## config.mk

```make
export PLATFORM = asap7
export DESIGN_NAME = fdxmw_sequencer
export DESIGN_NICKNAME = d
export VERILOG_FILES = /design/src/rtl/proc_pkg.sv /design/src/rtl/fdxmw_sequencer_sat_counter.sv /design/src/rtl/fdxmw_sequencer.sv
export SDC_FILE = /design/constraint.sdc
export NUM_CORES = 1
export LEC_CHECK = 0
export BUFFER_PORTS_ARGS = -buffer_cell BUFx2_ASAP7_75t_R
export CELL_PAD_IN_SITES_DETAIL_PLACEMENT = 1
export CELL_PAD_IN_SITES_GLOBAL_PLACEMENT = 2
export CORE_MARGIN = 2
export CORE_UTILIZATION = 34
export CORNER = TC
export DETAILED_ROUTE_END_ITERATION = 12
export PLACE_DENSITY = 0.88
export SLEW_MARGIN = 30
export SYNTH_ARGS = -nofsm -noshare
export SYNTH_HDL_FRONTEND = slang
export SYNTH_HIERARCHICAL = 1
export SYNTH_MINIMUM_KEEP_SIZE = 0
export SYNTH_SLANG_ARGS = --single-unit
```

## constraint.sdc

```tcl
# times in ps, capacitances in fF
create_clock -name clk -period 360 [get_ports clk]
set_clock_uncertainty 5 [all_clocks]
set_input_delay 18 -clock clk [delete_from_list [all_inputs] [get_ports clk]]
set_output_delay 18 -clock clk [all_outputs]
set_load 1 [all_outputs]
```

## src/rtl/proc_pkg.sv

```systemverilog
// Shared types for the 13-bit processor control path: stage encoding and memory opcodes.
package proc_pkg;

  localparam int INST_W = 13;

  typedef enum logic [2:0] {
    FETCH     = 3'd0,
    DECODE    = 3'd1,
    EXECUTE   = 3'd2,
    MEMORY    = 3'd3,
    WRITEBACK = 3'd4,
    HALT      = 3'd5
  } stage_t;

  localparam logic [3:0] OP_STORE = 4'b1110;
  localparam logic [3:0] OP_LOAD  = 4'b1111;

  function automatic logic is_mem_op(input logic [3:0] op);
    return (op == OP_STORE) || (op == OP_LOAD);
  endfunction

endpackage

```

## src/rtl/fdxmw_sequencer_sat_counter.sv

```systemverilog
// Saturating up-counter; increments on inc, sticks at all-ones.
module sat_counter #(
  parameter int W = 16
) (
  input  logic         clk,
  input  logic         rst_n,
  input  logic         inc,
  output logic [W-1:0] count
);

  always_ff @(posedge clk or negedge rst_n) begin
    if (!rst_n) begin
      count <= '0;
    end else if (inc && (count != '1)) begin
      count <= count + W'(1);
    end
  end

endmodule

```

## src/rtl/fdxmw_sequencer.sv

```systemverilog
// Multi-cycle FETCH/DECODE/EXECUTE/MEMORY/WRITEBACK sequencer owning pc and ir; one instruction in flight.
// Optional HALT-on-zero-instruction behaviour enabled by defining SEQ_HALT_EN.
module fdxmw_sequencer #(
  parameter int              PC_W     = 8,
  parameter int              INST_W   = proc_pkg::INST_W,
  parameter logic [PC_W-1:0] RESET_PC = '0,
  parameter int              CNT_W    = 16
) (
  input  logic              clk,
  input  logic              rst_n,
  input  logic              run,
  output logic              imem_req,
  output logic [PC_W-1:0]   imem_addr,
  input  logic              imem_ack,
  input  logic [INST_W-1:0] imem_data,
  output logic [INST_W-1:0] ir,
  output logic [2:0]        stage,
  output logic              rf_rd_en,
  output logic              alu_en,
  output logic              dmem_req,
  output logic              dmem_we,
  output logic [3:0]        dmem_addr,
  input  logic              dmem_ack,
  output logic              rf_we,
  output logic              retired,
  output logic [CNT_W-1:0]  retire_cnt,
  output logic              halted
);

  import proc_pkg::*;

  stage_t          state;
  logic [PC_W-1:0] pc;
  logic [3:0]      opcode;
  logic            is_mem;
  logic            is_store;
  logic            halt_retire;

  assign opcode   = ir[12:9];
  assign is_mem   = is_mem_op(opcode);
  assign is_store = (opcode == OP_STORE);

  // imem_req is registered: it is loaded from run on entry to FETCH and, once
  // high, held until the ack so the fetch address cannot move under it.
  always_ff @(posedge clk or negedge rst_n) begin
    if (!rst_n) begin
      state    <= FETCH;
      pc       <= RESET_PC;
      ir       <= '0;
      imem_req <= 1'b0;
    end else begin
      case (state)
        FETCH: begin
          if (imem_req && imem_ack) begin
            ir       <= imem_data;
            pc       <= pc + PC_W'(1);
            imem_req <= 1'b0;
            state    <= DECODE;
          end else if (!imem_req) begin
            imem_req <= run;
          end
        end
        DECODE: begin
`ifdef SEQ_HALT_EN
          if (ir == '0) state <= HALT;
          else          state <= EXECUTE;
`else
          state <= EXECUTE;
`endif
        end
        EXECUTE: state <= is_mem ? MEMORY : WRITEBACK;
        MEMORY: begin
          if (dmem_ack) begin
            if (is_store) begin
              state    <= FETCH;
              imem_req <= run;
            end else begin
              state <= WRITEBACK;
            end
          end
        end
        WRITEBACK: begin
          state    <= FETCH;
          imem_req <= run;
        end
`ifdef SEQ_HALT_EN
        HALT:    state <= HALT;
`endif
        default: state <= FETCH;
      endcase
    end
  end

`ifdef SEQ_HALT_EN
  logic halt_done;

  always_ff @(posedge clk or negedge rst_n) begin
    if (!rst_n)              halt_done <= 1'b0;
    else if (state == HALT)  halt_done <= 1'b1;
  end

  assign halted      = (state == HALT);
  assign halt_retire = halted && !halt_done;
`else
  assign halted      = 1'b0;
  assign halt_retire = 1'b0;
`endif

  assign imem_addr = pc;
  assign stage     = state;
  assign rf_rd_en  = (state == DECODE);
  assign alu_en    = (state == EXECUTE) && !is_mem;
  assign dmem_req  = (state == MEMORY);
  assign dmem_we   = dmem_req && is_store;
  assign dmem_addr = ir[8:5];
  assign rf_we     = (state == WRITEBACK);
  // A store completes in MEMORY, so its retire pulse rides on the ack cycle.
  assign retired   = rf_we || (dmem_req && dmem_ack && is_store) || halt_retire;

  sat_counter #(.W(CNT_W)) u_retire_cnt (
    .clk   (clk),
    .rst_n (rst_n),
    .inc   (retired),
    .count (retire_cnt)
  );

endmodule

```

==> reports/qor.yml, run 1 <==
tns_ps: 0
maxSlewViolCount: 0
cts_buffers: 5
drive_gt1_share_pct: 41.0
synthSimpleGateAreaFrac_pct: 21.1
synth-seq-area-share_pct: 48.7
synth_comb_area_leader: "simple AND/OR/NAND/NOR gates"
viasPerCell: 5.74
die_width_um: 13.7
h-tree-depth: 2
grt_pass1_vias: 2377
cpMaxStageDelayCell: "DFFASRHQNx1"
insertion_delay_ps: 55
clock_path_buffers: 2
drt_iter0_markers: 34
ys_ff_latch: 41
slew_headroom_pct: 41.6
cp.arrival_ps: 381
synthAdderAreaFrac_pct: 0
gp_congestion: 0.560
overflow: 0
cp.required_ps: 395
synthCells: 218
syn_avg_cell_area_um2: 0.146
synth.distinct_cells: 32
finalCritPeriodShare_pct: 96.3
crit_top_cell: "OR4x1"
diodes: 0
layout_common_cells: "BUFx2 (92), INVx1 (44), DFFASRHQNx1 (41), TIEHIx1 (41), AO21x1 (18)"
grt_max_degree: 42
ir_worst_vdd_mv: 2.34
grt_pass1_wl_um: 1220
detail-route-antenna-nets: 0
synthTopCellsByArea: "DFFASRHQNx1 (49%), INVx1 (6.0%), AO21x1 (4.9%)"
fin_util_pct: 46.3
powerDensity_nw_per_um2: 13600
place_inst: 391
port_buffers: 68
instances_no_fill: 416
dp_hpwl_um: 603
start_util_pct: 35.1
root_buffer: "BUFx2"
synth_warnings: 33
netlist_area_um2: 31.9
first_pass_iters: 4
critPathMaxFanout: 5
clk_pin_slew_ps: 40
timing_hold_violations_final: 7
setup_viol: 0
start_kind: "register"
area_growth_pct: 31.8
violations: "negative hold slack"
p_leak_nw: 29.9
vias: 2388
io_pins: 70
status: "complete, but fails checks"
holdCritPathClass: "primary input to async pin"
period_minus_slack_ps: 347
rows: 35
drt-total-wl_um: 773
cts_tree: "done"
placeableCoreArea_um2: 90.8
final_common_cell: "BUFx2"
crit_chain: "NOR3x1, AND5x2, AO21x1, INVx1, OR4x1, OR4x1, XNOR2x2"
routedWlPerCell_um: 1.86
layout.nets: 364
maxCapViolations: 0
fmax_ghz: 2.88
critical_path_class: "register to register"
clock-sinks: 41
tightestPinTransition_ps: 187
synth_compound_area_share_pct: 12.0
synth_top_area_cell: "DFFASRHQNx1"
grt_use_total_pct: 4.94
max_stage_delay_ps: 77
die_h_um: 13.7
synth_top_cell_area_share_pct: 48.7
drc: 0
die_area_um2: 187
end_kind: "register"
synthXorXnorAreaFrac_pct: 7.86
rsz0062_at_grt: "false"
hold_ws_ps: -1.85
where the power goes:
group | total [mW] | internal, mW | switching [mW]
clock | 0.0634 | 0.0188 | 0.0446
sequential | 0.227 | 0.185 | 0.0418
combinational | 0.280 | 0.147 | 0.134
worst max-delay path, delay by kind of cell, from the launching register on:
family,cells,cell delay (ps)
AOI/OAI and AO/OA,1,33
xor gates and xnor gates,1,30
buffers and inverters,1,19
DFF,1,77
and+or+nand+nor,4,166
routing by layer:
metal | routed length, um | GRT usage (%) | vias up
M7 | 0 | 0 | -
M4 | 109 | 4.02 | 38
M1 | - | - | 902
M2 | 265 | 8.94 | 1317
M6 | 0 | 0 | 0
M3 | 373 | 9.86 | 131
M5 | 25 | 1.43 | 0
per-stage QoR:
| stage | worst slack, ps | power (mW) | area (um2) |
|---|---|---|---|
| 2_1_floorplan | 8.94 | 0.418 | 33.6 |
| 3_3_place_gp | 25.1 | 0.506 | 40.2 |
| 3_5_place_dp | 17.7 | 0.509 | 40.2 |
| 4_1_cts | 8.47 | 0.576 | 41.9 |
| 5_1_grt | 1.07 | 0.600 | 42.0 |
| 6_report | 13.4 | 0.571 | 42.0 |
worst paths after layout:
check	start	end	slack, ps	cells after the start
setup / recovery	ir[11]	u_retire_cnt/count[5]	13	7
hold / removal	rst_n	u_retire_cnt/count[10]	-2	2
setup reg to reg	ir[11]	u_retire_cnt/count[5]	13	7
hold reg to reg	u_retire_cnt/count[15]	u_retire_cnt/count[15]	52	1
max in group asynchronous	rst_n	ir[2]	303	2
min in group clk	imem_data[7]	ir[7]	3	4
cell usage after synthesis, drive strengths merged:
cell type  instances
INV               47
DFFASRHQN         41
AO21              18
AND2              16
OR3               15
XNOR2             15
BUF               11
OR4               11
OA21               8
AND3               5
AND4               4
NOR3               4
NOR2               3
OAI21              3
AND5               2
AOI21              2
NAND2              2
OR5                2
TIEHI              2
AO211              1
AO221              1
AOI22              1
OA211              1
OA31               1
OR2                1
TIELO              1
cells by family after synthesis:
family | after synthesis
xor gates and xnor gates | 15
buffers and inverters | 58
AOI/OAI and AO/OA | 36
and+or+nand+nor | 65
DFF | 41
other | 3
area by class of cell:
class / count / area [um2]
Sequential cell: 41 / 15.5
Timing Repair Buffer: 93 / 6.88
Clock inverter: 1 / 0.102
Fill cell: 611 / 48.8
Tie cell: 42 / 1.84
Inverter: 47 / 2.13
Multi-Input combinational cell: 116 / 13.1
Tap cell: 70 / 2.04
Clock buffer: 6 / 0.437
flip-flops by register name, summed over array words and instances, names as in the netlist:
signal and flops:
imem_req 1, ir 13, stage 3, imem_addr 8
u_retire_cnt/count 16
timing repair:
action | 4_1_cts | 5_1_grt
setup buffers | 0 | 0
hold buffers | 16 | 2
endpoints found under the setup margin | 0 | 1
hold endpoints to repair | 55 | 2
gates resized for setup | 0 | 0
No activity file was read; power rests on OpenSTA's default activity.
==> inputs of run 2 (changes only) <==
Settings changed: ABC_AREA set to 1, CORE_UTILIZATION 34 to 35.
==> run 2 against run 1 <==
  * The run now ends clean
  * Non-clock buffer count is 11 higher
  * Clock-buffer cell count unchanged
  * Clock power is 2% higher
  * Area after synthesis increased by 22%
  * Power increased by 20%
==> reports/qor.yml, run 2 <==
drive_gt1_share_pct: 36.2
clock_path_buffers: 2
largest_reg_flops: 16
synth_top_area_cell: "DFFASRHQNx1"
synthXorXnorAreaFrac_pct: 7.42
finalPower_uw: 686
multi_input_area_um2: 19.0
drc: 0
insertion_delay_ps: 54
io_pins: 70
grt_max_degree: 42
yosysMostFrequentCell: "INVx1"
synth-seq-area-share_pct: 39.9
maxSlewViolCount: 0
async_reset_ff_share_pct: 100
layout.nets: 444
grt_pass1_wl_um: 1430
clk_pin_slew_ps: 40
h-tree-depth: 2
register_area_um2: 15.5
synthAdderAreaFrac_pct: 0
finalCritPeriodShare_pct: 94.9
syn_avg_cell_area_um2: 0.135
ys.flop_type: "DFFASRHQNx1"
die_h_um: 14.5
status: "finished, final reports clean"
port_buffers: 68
p_leak_nw: 34.7
synth_compound_area_share_pct: 11.8
fillers: 758
top_register: "u_retire_cnt/count"
detail-route-antenna-nets: 0
overflow: 0
vias: 2797
final_common_cell: "BUFx2"
root_buffer: "BUFx2"
synth_top_cell_area_share_pct: 39.9
critical_path_class: "register to register"
tns_ps: 0
period_minus_slack_ps: 342
drt-total-wl_um: 889
dp_hpwl_um: 696
rsz0062_at_grt: "false"
synth_warnings: 33
grt_use_total_pct: 5.17
end_kind: "register"
routedWlPerCell_um: 1.77
synth.distinct_cells: 28
gp_congestion: 0.540
timing_hold_violations_final: 0
layout_common_cells: "BUFx2 (107), INVx1 (49), DFFASRHQNx1 (41), TIEHIx1 (41), NOR2x1 (34)"
cp.required_ps: 391
diodes: 0
cp.arrival_ps: 373
critPathMaxFanout: 5
first_pass_iters: 2
die_width_um: 14.5
hold_ws_ps: 4.26
synthSimpleGateAreaFrac_pct: 29.5
cts_buffers: 5
cts_tree: "done"
fmax_ghz: 2.93
placeableCoreArea_um2: 107
area_growth_pct: 27.1
drt_iter0_markers: 64
rows: 38
holdCritPathClass: "primary input to register"
setup_viol: 0
die_area_um2: 212
start_kind: "register"
viasPerCell: 5.57
slew_headroom_pct: 40.0
synthCells: 289
grt_pass1_vias: 2766
start_util_pct: 36.2
netlist_area_um2: 38.9
ir_worst_vdd_mv: 2.91
tightestPinTransition_ps: 192
synthTopCellsByArea: "DFFASRHQNx1 (40%), NOR2x1 (7.6%), NAND2x1 (7.4%)"
synth_commonest_cells: "INVx1 (49), DFFASRHQNx1 (41), NOR2x1 (34)"
synth_comb_area_leader: "simple AND/OR/NAND/NOR gates"
maxCapViolations: 0
clock-sinks: 41
ys_ff_latch: 41
powerDensity_nw_per_um2: 13900
postCtsSetupBuffers: 0
run 2: changes by cell type in the layout (fill, tap and decap cells not counted), moves of 8 or more:
cell,previous run,this run
OR4x1,11,0
AND2x2,16,3
AND3x1,5,19
NAND2x1,1,33
OR3x1,15,0
XNOR2x2,8,0
OAI21x1,3,15
XOR2x2,0,18
BUFx2,92,107
NOR2x1,3,34
run 2: repair_timing:
item,in CTS,in global routing
gates resized for setup,0,0
hold endpoints to repair,58,4
hold buffers,31,2
run 2: cells by family after synthesis:
| logic type | count (synthesis) |
|---|---|
| and+or+nand+nor | 112 |
| buffers and inverters | 71 |
| AOI/OAI and AO/OA | 44 |
| DFF | 41 |
| xor gates and xnor gates | 18 |
| other | 3 |
run 2: layout make-up:
type	count	area share, %
Sequential cell	41	31.4
Timing Repair Buffer	104	15.4
Clock buffer	6	0.884
Tie cell	42	3.71
Clock inverter	1	0.206
Inverter	58	5.60
Tap cell	76	4.48
Multi-Input combinational cell	174	38.3
run 2: power by group:
group | leakage [nW] | internal, mW | total (mW) | switching, mW
Clock | 0.537 | 0.0188 | 0.0648 | 0.0460
Sequential | 6.86 | 0.189 | 0.239 | 0.0498
Combinational | 27.3 | 0.173 | 0.382 | 0.209
Total | 34.7 | 0.381 | 0.686 | 0.305
run 2: per-stage QoR:
| stage | instances | util (%) | cell area, um2 | setup slack [ps] |
|---|---|---|---|---|
| 2_1_floorplan | 328 | - | 40.6 | 45.2 |
| 3_3_place_gp | 462 | 43.3 | 46.5 | 34.2 |
| 3_5_place_dp | 462 | 43.3 | 46.5 | 26.0 |
| 4_1_cts | 500 | 45.9 | 49.3 | 18.8 |
| 5_1_grt | 502 | 46.0 | 49.5 | 7.20 |
| 6_report | 502 | 46.0 | 49.5 | 18.4 |
run 2: final timing paths:
check | startpoint | endpoint | slack, ps | cells past startpoint
worst min-delay path | dmem_ack | stage[0] | 4 | 5
worst max register to register | stage[1] | u_retire_cnt/count[11] | 18 | 9
min in group asynchronous | rst_n | u_retire_cnt/count[10] | 15 | 3
worst min register to register | u_retire_cnt/count[15] | u_retire_cnt/count[15] | 54 | 1
max in group asynchronous | rst_n | u_retire_cnt/count[4] | 290 | 3
worst max-delay path | stage[1] | u_retire_cnt/count[11] | 18 | 9
run 2: critical path, stage by stage (launching register included):
cell and delay (ps):
DFFASRHQNx1 93, INVx2 25, NAND3x2 28, NOR2x2 20, AO21x1 36, NAND3x1 41
NOR2x1 31, NAND2x1 18, OAI21x1 12, NAND2x1 14
run 2: routing by layer:
layer | GRT usage (%) | wire (um) | vias up
M2 | 9.58 | 322 | 1526
M7 | 0 | 0 | -
M6 | 0 | 0 | 0
M1 | - | - | 1100
M5 | 1.14 | 32 | 0
M4 | 3.18 | 92 | 44
M3 | 11.2 | 441 | 127
==> inputs of run 3 (changes only) <==
Settings changed: CORE_ASPECT_RATIO set to 0.8.
==> run 3 against run 2 <==
  * The run now ends with negative hold slack unresolved
  * Clock-buffer cell count did not move
  * Power up 1.4%
  * Die area is 0.25% higher
  * Combinational power shrank 1%
  * Worst setup slack gained 6.0 ps
  * Global-route usage grew 0.10 points
  * Register-to-register slack improved by 6 ps
  * Non-clock buffer count down 6
  * Final cell count shrank 2.6%
  * Critical path depth stayed put
  * Sequential share of layout area rose by 0.29 points
  * Sequential cell count unchanged
  * Largest cell class unchanged
==> reports/qor.yml, run 3 (same netlist as run 2, synthesis figures left out) <==
status: "complete, but fails checks"
violations: "negative hold slack"
finalCritPeriodShare_pct: 93.2
cts_resized: 0
dp_slack_ps: 23.0
fin_util_pct: 45.6
setup_viol: 0
diodes: 0
p_leak_nw: 34.6
first_pass_iters: 3
period_minus_slack_ps: 336
clk_pin_slew_ps: 26
reg2regPathDepth: 9
die_width_um: 15.8
place_inst: 454
critPathMaxFanout: 5
postCtsSetupBuffers: 0
drive_gt1_share_pct: 35.4
top_register: "u_retire_cnt/count"
viasPerCell: 5.61
cts_buffers: 5
r2r-end: "u_retire_cnt/count[11]"
finalPower_uw: 696
instances_no_fill: 489
grt_max_degree: 42
fin_ws_ps: 24.4
largest_reg_flops: 16
holdCritPathClass: "primary input to async pin"
powerDensity_nw_per_um2: 14200
final_common_cell: "BUFx2"
fmax_ghz: 2.98
grt_pass1_wl_um: 1410
layout_common_cells: "BUFx2 (96), INVx1 (49), DFFASRHQNx1 (41), TIEHIx1 (41), NOR2x1 (34)"
rows: 34
p_sw_uw: 306
cts_tree: "done"
p_clk_share_pct: 11.4
critPathCapture: "u_retire_cnt/count[11]"
vias: 2744
root_buffer: "BUFx4"
cts_hold_buf: 26
end_kind: "register"
rsz0062_at_grt: "false"
port_buffers: 68
area_growth_pct: 26.0
dr_wl_m3_um: 429
start_util_pct: 36.2
maxSlewViolCount: 0
postLayoutCellArea_um2: 49.0
reg2reg_slack_ps: 24
crit-reg2reg-launch: "stage[1]"
place_area_um2: 46.3
placeableCoreArea_um2: 108
grt_use_total_pct: 5.27
clock-sinks: 41
detail-route-antenna-nets: 0
cp.arrival_ps: 371
drt-total-wl_um: 906
switching_share_pct: 43.9
critical_path_class: "register to register"
drc: 0
gp_congestion: 0.547
ir_worst_vdd_mv: 2.80
tightestPinTransition_ps: 189
routedWlPerCell_um: 1.85
fillers: 742
die_h_um: 13.4
p_comb_share_pct: 54.2
h-tree-depth: 2
io_pins: 70
startpoint: "stage[1]"
wl_m2_um: 332
layout.nets: 438
wl_m4_um: 120
tns_ps: 0
insertion_delay_ps: 58
grt_pass1_vias: 2744
clock_path_buffers: 2
timing_hold_violations_final: 1
start_kind: "register"
seqPwrFrac_pct: 34.5
dp_hpwl_um: 724
cp.required_ps: 396
slew_headroom_pct: 41.0
hold_ws_ps: -0.469
overflow: 0
die_area_um2: 212
p_int_uw: 390
maxCapViolations: 0
drt_iter0_markers: 49
## run 3: power groups by stage
stage | logic [mW] | registers (mW) | clock network (mW)
final | 0.377 | 0.240 | 0.0790
after CTS | 0.383 | 0.241 | 0.0812
after global routing | 0.399 | 0.244 | 0.0855
after detailed placement | 0.375 | 0.244 | 0
after floorplan | 0.305 | 0.235 | 0
after global placement | 0.371 | 0.243 | 0
## run 3: area by class of cell
class | count | area (um2) | share of cell area, %
clock buffer | 6 | 0.583 | 1.19
timing repair buffer | 98 | 7.19 | 14.7
multi-input combinational | 174 | 19.0 | 38.7
tie | 42 | 1.84 | 3.75
sequential | 41 | 15.5 | 31.7
clock inverter | 2 | 0.175 | 0.357
inverter | 58 | 2.77 | 5.65
tap | 68 | 1.98 | 4.04
## run 3: worst max-delay path: stages (launching register included)
cell and delay, ps:
DFFASRHQNx1 89, INVx2 25, NAND3x2 27, NOR2x2 19, AO21x1 35, NAND3x1 40, NOR2x1 31, NAND2x1 19
OAI21x1 12, NAND2x1 14
## run 3: worst min path at each step
stage,endpoint,slack (ps),from
final,imem_req,-0.5,rst_n
after global routing,ir[9],1,imem_data[9]
after CTS,ir[8],0.6,imem_data[8]
after detailed placement,ir[5],50,imem_data[5]
after global placement,ir[1],49,imem_data[1]
after floorplan,imem_addr[0],-8,rst_n
## run 3: per-layer routing
layer / GRT usage, % / part of all wire, %
M2: 10.3 / 37
M3: 10.5 / 47
M4: 3.94 / 13
M5: 1.10 / 2.6
M6: 0 / 0
M7: 0 / 0
